File: src/rtl/uart_tx_arbiter.sv
// Round-robin sequencer sharing a single uart_tx among NUM_REQ requesters, one byte per grant.
// Define UART_ARB_TIMEOUT_EN to add a watchdog on the uart_tx done handshake (TIMEOUT_CLKS >= 2).
module uart_tx_arbiter #(
    parameter int NUM_REQ      = 4,
    parameter int TIMEOUT_CLKS = 1248
) (
    input  logic                 i_Clock,
    input  logic                 i_Rst_L,
    input  logic [NUM_REQ-1:0]   i_Req,
    input  logic [8*NUM_REQ-1:0] i_Req_Byte,
    output logic [NUM_REQ-1:0]   o_Ack,
    output logic [NUM_REQ-1:0]   o_Done,
    output logic                 o_Busy,
    output logic                 o_Timeout,
    output logic                 o_Tx_DV,
    output logic [7:0]           o_Tx_Byte,
    input  logic                 i_Tx_Active,
    input  logic                 i_Tx_Done
);

    localparam int IDX_W = (NUM_REQ > 1) ? $clog2(NUM_REQ) : 1;

    typedef enum logic [1:0] {
        IDLE,
        LOAD,
        WAIT_DONE,
        GAP
    } state_t;

    state_t             state;
    state_t             state_next;
    logic [IDX_W-1:0]   ptr;
    logic [IDX_W-1:0]   grant_idx;
    logic [IDX_W-1:0]   sel_idx;
    logic [IDX_W-1:0]   cand;
    logic               sel_found;
    logic [NUM_REQ-1:0] grant_onehot;
    logic               done_fire;
    logic               timeout_fire;
    logic [7:0]         req_bytes [NUM_REQ];

    for (genvar k = 0; k < NUM_REQ; k++) begin : g_bytes
        assign req_bytes[k] = i_Req_Byte[8*k +: 8];
    end

    // Search starts just past the last winner, so a continuously held request
    // cannot win again until every other active requester has been served.
    always_comb begin
        sel_found = 1'b0;
        sel_idx   = ptr;
        cand      = '0;
        for (int i = 1; i <= NUM_REQ; i++) begin
            cand = IDX_W'((int'(ptr) + i) % NUM_REQ);
            if (!sel_found && i_Req[cand]) begin
                sel_found = 1'b1;
                sel_idx   = cand;
            end
        end
    end

    assign grant_onehot = NUM_REQ'(1) << grant_idx;
    assign done_fire    = (state == WAIT_DONE) && i_Tx_Done;
    assign o_Busy       = (state != IDLE);

    always_comb begin
        state_next = state;
        o_Tx_DV    = 1'b0;
        o_Ack      = '0;
        case (state)
            IDLE: begin
                if (sel_found && !i_Tx_Active) state_next = LOAD;
            end
            LOAD: begin
                o_Tx_DV    = 1'b1;
                o_Ack      = grant_onehot;
                state_next = WAIT_DONE;
            end
            WAIT_DONE: begin
                if (i_Tx_Done || timeout_fire) state_next = GAP;
            end
            GAP: begin
                if (!i_Tx_Active) state_next = IDLE;
            end
            default: state_next = IDLE;
        endcase
    end

    // uart_tx has no reset, so after our reset it may still be finishing a
    // frame; the i_Tx_Active check in IDLE keeps us from issuing DV over it.
    always_ff @(posedge i_Clock or negedge i_Rst_L) begin
        if (!i_Rst_L) begin
            state     <= IDLE;
            ptr       <= IDX_W'(NUM_REQ - 1);
            grant_idx <= '0;
            o_Tx_Byte <= '0;
            o_Done    <= '0;
        end else begin
            state  <= state_next;
            o_Done <= done_fire ? grant_onehot : '0;
            if (state == IDLE && state_next == LOAD) begin
                grant_idx <= sel_idx;
                ptr       <= sel_idx;
                o_Tx_Byte <= req_bytes[sel_idx];
            end
        end
    end

`ifdef UART_ARB_TIMEOUT_EN
    localparam int TMR_W = $clog2(TIMEOUT_CLKS + 1);

    logic [TMR_W-1:0] timer;

    // Timer is 0 in the first WAIT_DONE cycle, so the abort pulse lands exactly
    // TIMEOUT_CLKS cycles after the DV cycle.
    assign timeout_fire = (state == WAIT_DONE) && !i_Tx_Done &&
                          (timer == TMR_W'(TIMEOUT_CLKS - 2));

    always_ff @(posedge i_Clock or negedge i_Rst_L) begin
        if (!i_Rst_L) begin
            timer     <= '0;
            o_Timeout <= 1'b0;
        end else begin
            o_Timeout <= timeout_fire;
            if (state == LOAD) begin
                timer <= '0;
            end else if (state == WAIT_DONE) begin
                timer <= timer + 1'b1;
            end
        end
    end
`else
    assign timeout_fire = 1'b0;
    assign o_Timeout    = 1'b0;
`endif

endmodule

File: config.mk
export PLATFORM = ihp-sg13g2
export DESIGN_NAME = uart_tx_arbiter
export DESIGN_NICKNAME = d
export VERILOG_FILES = /design/src/rtl/uart_tx_arbiter.sv
export SDC_FILE = /design/constraint.sdc
export NUM_CORES = 1
export LEC_CHECK = 0
export BUFFER_PORTS_ARGS = -buffer_cell sg13g2_buf_2
export CAP_MARGIN = 20
export CORE_MARGIN = 20
export CORE_UTILIZATION = 43
export CTS_CLUSTER_DIAMETER = 50
export CTS_CLUSTER_SIZE = 5
export DETAILED_ROUTE_END_ITERATION = 7
export PLACE_DENSITY = 0.84
export SLEW_MARGIN = 20
export SYNTH_ARGS = -nofsm -noshare
export SYNTH_HDL_FRONTEND = slang
export SYNTH_SLANG_ARGS = --single-unit
File: constraint.sdc
create_clock -name i_Clock -period 1 [get_ports i_Clock]
set_input_delay 0.15 -clock i_Clock [delete_from_list [all_inputs] [get_ports i_Clock]]
set_output_delay 0.15 -clock i_Clock [all_outputs]
set_load 0.05 [all_outputs]
==> metrics.txt, run 1 <==
total core area=0.00441 mm^2; sequential power share=0.418; Max VDD drop=8.65 mV; failing checks=setup timing; drt drc=0; pre-CTS WS=-133 ps; Post-Syn Area per Cell=16.1 um^2; WL Metal3=1810 um; Crit Path Max Fanout=4; Worst-Skew Late Latency=190 ps; CP Data Required Time=1060 ps; gr ovfl total=0; register area=887 um^2; clk root buf=buf_2; Hold Path Class=primary input to register; worst hold margin=158 ps; Metal4 wire length=191 um; skew final=12.2 ps; Slew Limit Fails=0; max-fanout violation count=0; final worst path period need=1180 ps; Psw=1240 uW; combinational power share=0.504; Sw Share=0.347; RR Startpoint=ptr[0]$_DFFE_PN1P_; Synthesis Warnings=1; Relative slew margins=0.918; Initial Util=0.462; CP Capture Type=register; Top Layer Used=Metal4; Multi-input gate area=933 um^2; routed wire length per instance=25.1 um; HPWL after DPL=4050 um; Starting DRT DRC Count=102; die area=0.0119 mm^2; register area share after synthesis=0.432; vias in the first global route=1171; Critical Path Start=ptr[0]$_DFFE_PN1P_; Routed Metal2 length=3530 um; #FFs+latches synth=18; total vias in the final route=1204; WS Path Type=register to register; LEAKAGE=0.112 uW; share of cells above drive strength 1=0.427; Syn Nets=167; first-pass GRT wire length=7820 um; final setup vio count=11; number of primary I/O pins=59; max incr delay on CP=230 ps; max_cap viols=0; DRT Pass-1 Iters=4; final net count=259; Crit-path slowest cell=dfrbpq_2; Final Hold Viols=0; Die Y=109 um; clk sinks=18; Longest Clk Path Bufs=2; area grow syn2layout=47.9%; RSZ-0062 raised after global routing=true; Power Density=1190 mW/mm^2; status=finished, violations left; remaining antenna violation count after routing=0; clock network fraction of total power=0.078; critical path cell sequence=buf_1 > nor3_2 > or3_2 > buf_8 > buf_1 > a221oi_1 > a221oi_1; Final Cycle Share=1.18; All-Layer GR Usage=0.0605; Synth Cell Area=0.00204 mm^2; Fin Setup TNS=-971 ps; hold_sp=i_Tx_Active; CP arrival=1240 ps; Netlist cell types=28; GPL Wtd Cong=0.550; initial antenna violation count=0; CTS tree=built; via-per-instance ratio=5.47; final setup margin=-176 ps; Mapped Cells=127; H-tree depth=2; Total Power=3570 uW; CTS Buf Count=5; largest net degree at the start of global routing=9; Worst Setup Start Kind=register; P_int=2330 uW; worst slew pin tran=205 ps; CTS clock-pin slew for the worst setup and hold paths=60 ps; Row Count=17; Max Fclk=850 MHz; Die W=109 um; # diodes=0; drt total wl=5530 um; Tapcells=0; Port-buffer cells=57; fill count=217
-- layout make-up --
cell class,count,share of cell area
Inverter,27,0.0493
Timing Repair Buffer,90,0.324
Sequential cell,18,0.294
Clock buffer,6,0.0174
Tie cell,1,0.00241
Clock inverter,2,0.00361
Multi-Input combinational cell,76,0.309
-- synth_stat cells --
| library cell | count | area, um^2 |
|---|---|---|
| inv_1 | 27 | 147 |
| dfrbpq_1 | 18 | 882 |
| a221oi_1 | 16 | 232 |
| mux2_1 | 8 | 145 |
| nor2b_1 | 8 | 72.6 |
| nand2_1 | 6 | 43.5 |
| nor2_1 | 6 | 43.5 |
| nand2b_1 | 4 | 36.3 |
| nand3_1 | 3 | 27.2 |
| nor3_1 | 3 | 27.2 |
| o21ai_1 | 3 | 27.2 |
| or2_1 | 3 | 27.2 |
| a21oi_1 | 2 | 18.1 |
| a21oi_2 | 2 | 29.0 |
| and2_1 | 2 | 18.1 |
| buf_4 | 2 | 29.0 |
| nand3b_1 | 2 | 25.4 |
| nor3_2 | 2 | 32.7 |
| a21o_1 | 1 | 12.7 |
| buf_1 | 1 | 7.26 |
| buf_16 | 1 | 45.4 |
| buf_8 | 1 | 23.6 |
| mux2_2 | 1 | 20.0 |
| nor2_2 | 1 | 10.9 |
| nor4_2 | 1 | 21.8 |
| or3_1 | 1 | 12.7 |
| or3_2 | 1 | 14.5 |
| tielo | 1 | 7.26 |
-- per-stage QoR --
stage	cells	area (um^2)	util
final	220	3020	0.684
after global routing	220	3020	0.684
after CTS	220	2960	0.671
after detailed placement	207	2690	0.611
after global placement	207	2690	0.611
after floorplan	127	2040	-
-- logic make-up after synthesis --
family / share of synthesized area
DFF: 0.432
and+or+nand+nor: 0.203
buffers and inverters: 0.124
other: 0.00356
muxes: 0.0810
AOI/OAI and AO/OA: 0.157
-- worst max-delay path, delay by kind of cell (launching register included) --
| family | cells | cell delay, ps |
|---|---|---|
| flip-flops | 1 | 230 |
| AO/OA/AOI/OAI | 2 | 290 |
| AND/OR/NAND/NOR | 2 | 260 |
| buffers and inverters | 3 | 270 |
-- per-layer routing --
layer | global-route usage | vias up
Metal4 | 0 | 0
Metal1 | - | 634
Metal3 | 0.0708 | 51
Metal5 | 0 | -
Metal2 | 0.187 | 519
-- cells in the final DEF (no fill, tap or decap), types with 8 or more instances in the layout --
master and instances:
a221oi_1 16, buf_1 23, buf_2 58, buf_8 13
dfrbpq_1 15, inv_1 28, mux2_1 8, nor2b_1 8
-- worst paths after layout --
check,slack [ps],end,depth (start not counted)
min in group asynchronous,220,o_Tx_Byte[2]$_DFFE_PN0P_,1
worst max-delay path,-180,o_Tx_Byte[3]$_DFFE_PN0P_,7
worst min register to register,310,o_Tx_Byte[6]$_DFFE_PN0P_,2
max in group asynchronous,570,o_Tx_Byte[5]$_DFFE_PN0P_,2
worst max register to register,-180,o_Tx_Byte[3]$_DFFE_PN0P_,7
worst min-delay path,160,state[0]$_DFF_PN0_,3
-- power by group through the flow --
stage / registers [uW] / clock network [uW] / logic, uW
floorplan: 1770 / 0 / 773
CTS: 1490 / 282 / 1690
global placement: 1480 / 0 / 1400
finish: 1490 / 278 / 1800
detailed placement: 1480 / 0 / 1440
global route: 1510 / 316 / 1910
-- repair_timing --
| item | 4_1_cts | 5_1_grt |
|---|---|---|
| resized for setup | 22 | 9 |
| setup buffers | 5 | 1 |
| setup endpoints to repair | 14 | 15 |
| pin swaps | 7 | 9 |
| hold buffers | 0 | 0 |
-- sequential cells by signal (all words and copies together) (netlist names) --
| name | flops |
|---|---|
| state | 2 |
| grant_idx | 2 |
| ptr | 2 |
| o_Tx_Byte | 8 |
| o_Done | 4 |
No activity file was read; power rests on OpenSTA's default activity.
==> inputs of run 2 (changes only) <==
--- a/config.mk
+++ b/config.mk
@@ -5,10 +5,11 @@
 export SDC_FILE = /design/constraint.sdc
 export NUM_CORES = 1
 export LEC_CHECK = 0
+export ABC_AREA = 1
 export BUFFER_PORTS_ARGS = -buffer_cell sg13g2_buf_2
 export CAP_MARGIN = 20
 export CORE_MARGIN = 20
-export CORE_UTILIZATION = 43
+export CORE_UTILIZATION = 45
 export CTS_CLUSTER_DIAMETER = 50
 export CTS_CLUSTER_SIZE = 5
 export DETAILED_ROUTE_END_ITERATION = 7
==> run 2 against run 1 <==
Against the previous run: combinational power is 92% higher; synthesized area grew 14%; the run still ends with setup timing unresolved; wire length rose by 11%; register-to-register slack got worse by 210 ps; worst setup slack got worse by 210 ps; maximum frequency decreased by 15%; cell count rose by 34%; synthesized cell count is 47% higher; via count up 22%; count of clock-buffer cells in the layout stayed put.
==> metrics.txt, run 2 <==
status=finished, violations left; failing checks=setup timing; Synthesis Warnings=1 (unchanged); Mapped Cells=187 (+47%); Row Count=18 (+1); die area=0.0125 mm^2 (+5.5%); via-per-instance ratio=4.99 (-8.9%); # diodes=0 (unchanged); Fin Setup TNS=-4230 ps (-3260 ps); register area=885 um^2 (-0.20%); skew final=2.43 ps (-9.75 ps); largest net degree at the start of global routing=9 (unchanged); Synth area leaders=dfrbpq_1 (38%), nand2_1 (23%), nand3_1 (8.2%), nand2_2 (6.6%), nor3_1 (3.5%); WL Metal3=2740 um (+52%); max reg flops=8 (unchanged); Synth Cell Area=0.00232 mm^2 (+14%); CTS clock-pin slew for the worst setup and hold paths=40 ps (-20 ps); Routed Metal2 length=3320 um (-5.8%); sequential power share=0.287 (-0.131); Die W=112 um (+2.7%); Main synth FF type=dfrbpq_1; Top Layer Used=Metal4; dominant cell by count in the synthesized netlist=nand2_1; drt drc=0 (unchanged); Hold Path Class=primary input to register; cell mode on critical path=nand2_2; Worst Setup Start Kind=register; #FFs+latches synth=18 (unchanged); fill count=230 (+6.0%); Total Power=5350 uW (+50%); RSZ-0062 raised after global routing=true; Netlist cell types=23 (-18%); total vias in the final route=1471 (+22%); Relative slew margins=0.918 (about the same); worst slew pin tran=206 ps (+0.652 ps); All-Layer GR Usage=0.0671 (+0.00660); drt total wl=6140 um (+11%); share of cells above drive strength 1=0.447 (+0.0202); CP Data Required Time=1060 ps (about the same); Post-Syn Area per Cell=12.4 um^2 (-23%); hold_sp=i_Tx_Active; Crit Path Max Fanout=7 (+3); Critical Path Start=ptr[0]$_DFFE_PN1P_; Port-buffer cells=57 (unchanged); RR Startpoint=ptr[0]$_DFFE_PN1P_; area fraction of the dominant cell type after synthesis=0.380 (-0.0527); Slew Limit Fails=0 (unchanged); final setup vio count=13 (+2); clk sinks=18 (unchanged); Final Hold Viols=0 (unchanged); number of primary I/O pins=59 (unchanged); routed wire length per instance=20.8 um (-17%); Metal4 wire length=75 um (-61%); Starting DRT DRC Count=81 (-21%); Worst-Skew Late Latency=190 ps (about the same); max_cap viols=0 (unchanged); Crit-path slowest cell=dfrbpq_2; critical path cell sequence=buf_8 > o21ai_1 > nor2_2 > o21ai_1 > buf_2 > nand2_2 > nand2_2 > buf_8 > nand2_2 > nand2_1 > nand2_1 > nand3_1; HPWL after DPL=4790 um (+18%); area grow syn2layout=51.3%; GPL Wtd Cong=0.580 (+5.3%); Syn Nets=227 (+36%); Synth top cells by count=nand2_1 (73), nand3_1 (21), dfrbpq_1 (18); biggest regs=o_Tx_Byte (8), o_Done (4); hold buffer count at CTS=0 (unchanged); Final Cycle Share=1.38 (+0.206); WS Path Type=register to register; gr ovfl total=0 (unchanged); CTS tree=built; Power Density=1520 mW/mm^2 (+28%); CP arrival=1450 ps (+210 ps); clock network fraction of total power=0.068 (-0.010); Max Fclk=724 MHz (-15%); Longest Clk Path Bufs=2 (unchanged); total core area=0.00487 mm^2 (+10%); CP Capture Type=register; Die Y=112 um (+2.7%); final net count=334 (+29%); Tapcells=0 (unchanged); Initial Util=0.477 (+0.0149); Psw=2260 uW (+82%); CTS Buf Count=5 (unchanged); final worst path period need=1380 ps (+206 ps); pre-CTS WS=-351 ps (-218 ps); first-pass GRT wire length=9230 um (+18%); Top reg by flops=o_Tx_Byte; max-fanout violation count=0 (unchanged); DRT Pass-1 Iters=4 (unchanged); vias in the first global route=1501 (+28%); H-tree depth=2 (unchanged); register area share after synthesis=0.380 (-0.0527); P_int=3090 uW (+33%); max incr delay on CP=230 ps (about the same); combinational power share=0.645 (+0.141); Sw Share=0.422 (+0.0745); Max VDD drop=14.5 mV (+68%); LEAKAGE=0.115 uW (+2.6%); Multi-input gate area=0.00136 mm^2 (+46%); clk root buf=buf_4; area leader, netlist=dfrbpq_1; remaining antenna violation count after routing=0 (unchanged); initial antenna violation count=0 (unchanged); final setup margin=-382 ps (-206 ps); most frequent cells in the layout=nand2_1 (63), buf_2 (63), buf_1 (30)
run 2: logic make-up after synthesis:
logic type      count (synthesis)  synth area share
simple gates                  135             0.480
buf+inv                        19            0.0742
flops                          18             0.380
compound gates                 12            0.0508
xor+xnor                        2            0.0125
other cells                     1           0.00313
run 2: metal layers:
| metal | GRT usage | vias to the layer above |
|---|---|---|
| Metal5 | 0 | - |
| Metal4 | 0 | 0 |
| Metal3 | 0.110 | 17 |
| Metal2 | 0.166 | 633 |
| Metal1 | - | 821 |
run 2: path summary, 6_finish.rpt:
check | end | slack [ps] | cells past startpoint
min in group asynchronous | ptr[0]$_DFFE_PN1P_ | 230 | 1
setup / recovery | o_Tx_Byte[0]$_DFFE_PN0P_ | -380 | 12
max in group asynchronous | o_Done[2]$_DFF_PN0_ | 510 | 2
setup reg to reg | o_Tx_Byte[0]$_DFFE_PN0P_ | -380 | 12
hold / removal | state[0]$_DFF_PN0_ | 190 | 3
hold reg to reg | state[1]$_DFF_PN0_ | 310 | 1
run 2: metrics by stage:
step / instances / area, um^2 / util / hold WS (ps)
5_1_grt: 295 / 3510 / 0.722 / 192
3_3_place_gp: 279 / 3170 / 0.651 / 290
2_1_floorplan: 187 / 2380 / - / 247
3_5_place_dp: 279 / 3170 / 0.651 / 294
6_report: 295 / 3510 / 0.722 / 192
4_1_cts: 289 / 3310 / 0.681 / 187
run 2: critical path, delay by kind of cell (launching register included):
kind	cells	cell delay, ps
and+or+nand+nor	7	420
buffers and inverters	3	310
AOI/OAI and AO/OA	2	290
DFF	1	230
run 2: power groups by stage:
| stage | sequential (uW) | combinational (uW) | clock, uW |
|---|---|---|---|
| final | 1530 | 3450 | 363 |
| after detailed placement | 1530 | 2970 | 0 |
| after CTS | 1530 | 3050 | 374 |
| after global placement | 1530 | 2910 | 0 |
| after floorplan | 1780 | 1760 | 0 |
| after global routing | 1550 | 3750 | 401 |
run 2: what timing repair did:
action | in CTS | in global routing
resized for setup | 11 | 26
setup buffers | 2 | 6
endpoints found under the setup margin | 14 | 17
pin swaps | 4 | 8
run 2: final cells by class:
type,count,area share
Sequential cell,18,0.252
Tie cell,1,0.00207
Clock buffer,6,0.0227
Multi-Input combinational cell,149,0.388
Clock inverter,2,0.00310
Timing Repair Buffer,105,0.307
Inverter,14,0.0248
==> inputs of run 3 (changes only) <==
--- a/config.mk
+++ b/config.mk
@@ -8,12 +8,12 @@
 export ABC_AREA = 1
 export BUFFER_PORTS_ARGS = -buffer_cell sg13g2_buf_2
 export CAP_MARGIN = 20
-export CORE_MARGIN = 20
-export CORE_UTILIZATION = 45
+export CORE_UTILIZATION = 53
 export CTS_CLUSTER_DIAMETER = 50
 export CTS_CLUSTER_SIZE = 5
 export DETAILED_ROUTE_END_ITERATION = 7
-export PLACE_DENSITY = 0.84
+export PLACE_DENSITY = 0.93
+export SETUP_SLACK_MARGIN = 0.5
 export SLEW_MARGIN = 20
 export SYNTH_ARGS = -nofsm -noshare
 export SYNTH_HDL_FRONTEND = slang
==> constraint.sdc (replaced) <==
create_clock -name i_Clock -period 1.7 [get_ports i_Clock]
set_input_delay 0.255 -clock i_Clock [delete_from_list [all_inputs] [get_ports i_Clock]]
set_output_delay 0.255 -clock i_Clock [all_outputs]
set_load 0.05 [all_outputs]
==> run 3 against run 2 <==
Against the previous run: the flow now finishes without violations; clock power decreased by 54%; worst setup slack better by 520 ps; first-iteration DRC count is 81% higher; total power shrank 40%; critical path type unchanged.
==> metrics.txt, run 3 (same netlist as run 2, synthesis figures left out) <==
status=completed; Initial Util=0.550 (+0.0723); HPWL after DPL=4480 um (-6.5%); max-fanout violation count=0 (unchanged); sequential power share=0.281 (-0.006); Final Cycle Share=0.918 (-0.464); Psw=1480 uW (-35%); skew final=11.7 ps (+9.28 ps); Worst Setup Start Kind=register; CP Capture Type=register; Longest Clk Path Bufs=2 (unchanged); routed wire length per instance=24.4 um (+17%); final setup vio count=0 (-13); Port-buffer cells=57 (unchanged); die area=0.0102 mm^2 (-18%); Max Fclk=640 MHz (-11%); largest net degree at the start of global routing=9 (unchanged); fill count=173 (-25%); flop-to-flop setup slack=140 ps (+520 ps); Die Y=101 um (-9.5%); vias in the first global route=1512 (+0.73%); Relative slew margins=0.904 (-0.0137); RSZ-0062 raised after global routing=true; via-per-instance ratio=5.54 (+11%); # diodes=0 (unchanged); Worst R2R Path Depth=12 (unchanged); final worst path period need=1560 ps (+179 ps); initial antenna violation count=0 (unchanged); All-Layer GR Usage=0.0866 (+0.0194); remaining antenna violation count after routing=0 (unchanged); clock network fraction of total power=0.052 (-0.016); pre-CTS WS=52.5 ps (+404 ps); share of cells above drive strength 1=0.544 (+0.0967); Power Density=933 mW/mm^2 (-39%); Final Hold Viols=0 (unchanged); CP Data Required Time=1780 ps (+720 ps); number of primary I/O pins=59 (unchanged); LEAKAGE=0.0793 uW (-31%); gr ovfl total=0 (unchanged); drt drc=0 (unchanged); combinational power share=0.666 (+0.021); Slew Limit Fails=0 (unchanged); CTS clock-pin slew for the worst setup and hold paths=60 ps (+20 ps); max_cap viols=0 (unchanged); CP arrival=1640 ps (+190 ps); Hold Path Class=primary input to asynchronous set/reset pin; Die W=101 um (-9.5%); Top reg by flops=o_Tx_Byte; clk root buf=buf_2; H-tree depth=2 (unchanged); Tapcells=0 (unchanged); DRT Pass-1 Iters=4 (unchanged); Fin Setup TNS=0 ps (+4230 ps); biggest regs=o_Tx_Byte (8), o_Done (4); worst slew pin tran=240 ps (+34.3 ps); Worst-Skew Late Latency=190 ps (about the same); Max VDD drop=8.53 mV (-41%); final setup margin=139 ps (+521 ps); CTS Buf Count=5 (unchanged); Row Count=17 (-1); Sw Share=0.459 (+0.0374); Starting DRT DRC Count=147 (+81%); area grow syn2layout=48.4%; final net count=322 (-3.6%); reg2reg end=grant_idx[0]$_DFFE_PN0P_; drt total wl=6910 um (+13%); RR Startpoint=ptr[1]$_DFFE_PN1P_; clk sinks=18 (unchanged); max reg flops=8 (unchanged); most common cell after layout, fill and taps aside=buf_2; total core area=0.00423 mm^2 (-13%); CTS tree=built; P_int=1740 uW (-44%); total vias in the final route=1568 (+6.6%); WS Path Type=register to register; most frequent cells in the layout=buf_2 (69), nand2_2 (51), nand2_1 (36); Crit Path Max Fanout=6 (-1); worst hold margin=259 ps (+66.3 ps); first-pass GRT wire length=9940 um (+7.7%); GPL Wtd Cong=0.565 (-2.5%)
## run 3: changes by cell type in the layout (fill, tap and decap cells not counted), sizes merged
cell  before  now
buf      111   99
## run 3: critical path: stages, from the launching register on
cell,delay (ps)
dfrbpq_1,280
inv_1,140
nand2_2,70
nand2_2,70
o21ai_1,210
buf_2,150
buf_1,90
nand2_2,60
nand2_2,90
buf_8,110
buf_2,80
nor2_2,30
a21o_1,100
## run 3: power by group through the flow
stage | combinational (uW) | sequential, uW | clock [uW]
2_1_floorplan | 1030 | 1040 | 0
3_3_place_gp | 1440 | 904 | 0
3_5_place_dp | 1470 | 910 | 0
4_1_cts | 1810 | 899 | 167
5_1_grt | 2310 | 919 | 188
6_report | 2140 | 905 | 168
## run 3: stage by stage
step,instances,total power [uW],utilization,instance area (um^2)
floorplan,187,2070,-,2380
global placement,250,2350,0.684,2890
detailed placement,250,2380,0.684,2890
CTS,276,2880,0.765,3230
global route,283,3410,0.815,3450
finish,283,3220,0.815,3450
## run 3: how the worst max path moves through the flow
stage	startpoint	endpoint	slack, ps
2_1_floorplan	ptr[0]$_DFFE_PN1P_	o_Tx_Byte[0]$_DFFE_PN0P_	460
3_3_place_gp	i_Req[0]	grant_idx[0]$_DFFE_PN0P_	170
3_5_place_dp	i_Req[0]	state[0]$_DFF_PN0_	50
4_1_cts	ptr[0]$_DFFE_PN1P_	o_Tx_Byte[5]$_DFFE_PN0P_	400
5_1_grt	ptr[1]$_DFFE_PN1P_	grant_idx[0]$_DFFE_PN0P_	30
6_report	ptr[1]$_DFFE_PN1P_	grant_idx[0]$_DFFE_PN0P_	140
## run 3: final cells by class
class,instances,area [um^2],share of cell area
Multi-Input combinational cell,149,1460,0.424
Timing Repair Buffer,93,945,0.274
Sequential cell,18,884,0.256
Inverter,14,85.3,0.0247
Clock buffer,6,52.6,0.0153
Clock inverter,2,10.9,0.00316
Tie cell,1,7.26,0.00211
## run 3: per-layer routing
layer	vias up	track usage	wire, um
Metal5	-	0	0
Metal4	0	0	528
Metal3	77	0.129	2910
Metal2	692	0.232	3470
Metal1	799	-	-
## run 3: timing repair
item	in CTS	in global routing
endpoints found under the hold margin	0	0
gates resized for setup	32	35
hold buffers	0	0
pin swaps	21	22
setup buffers	18	7
setup endpoints to repair	13	17
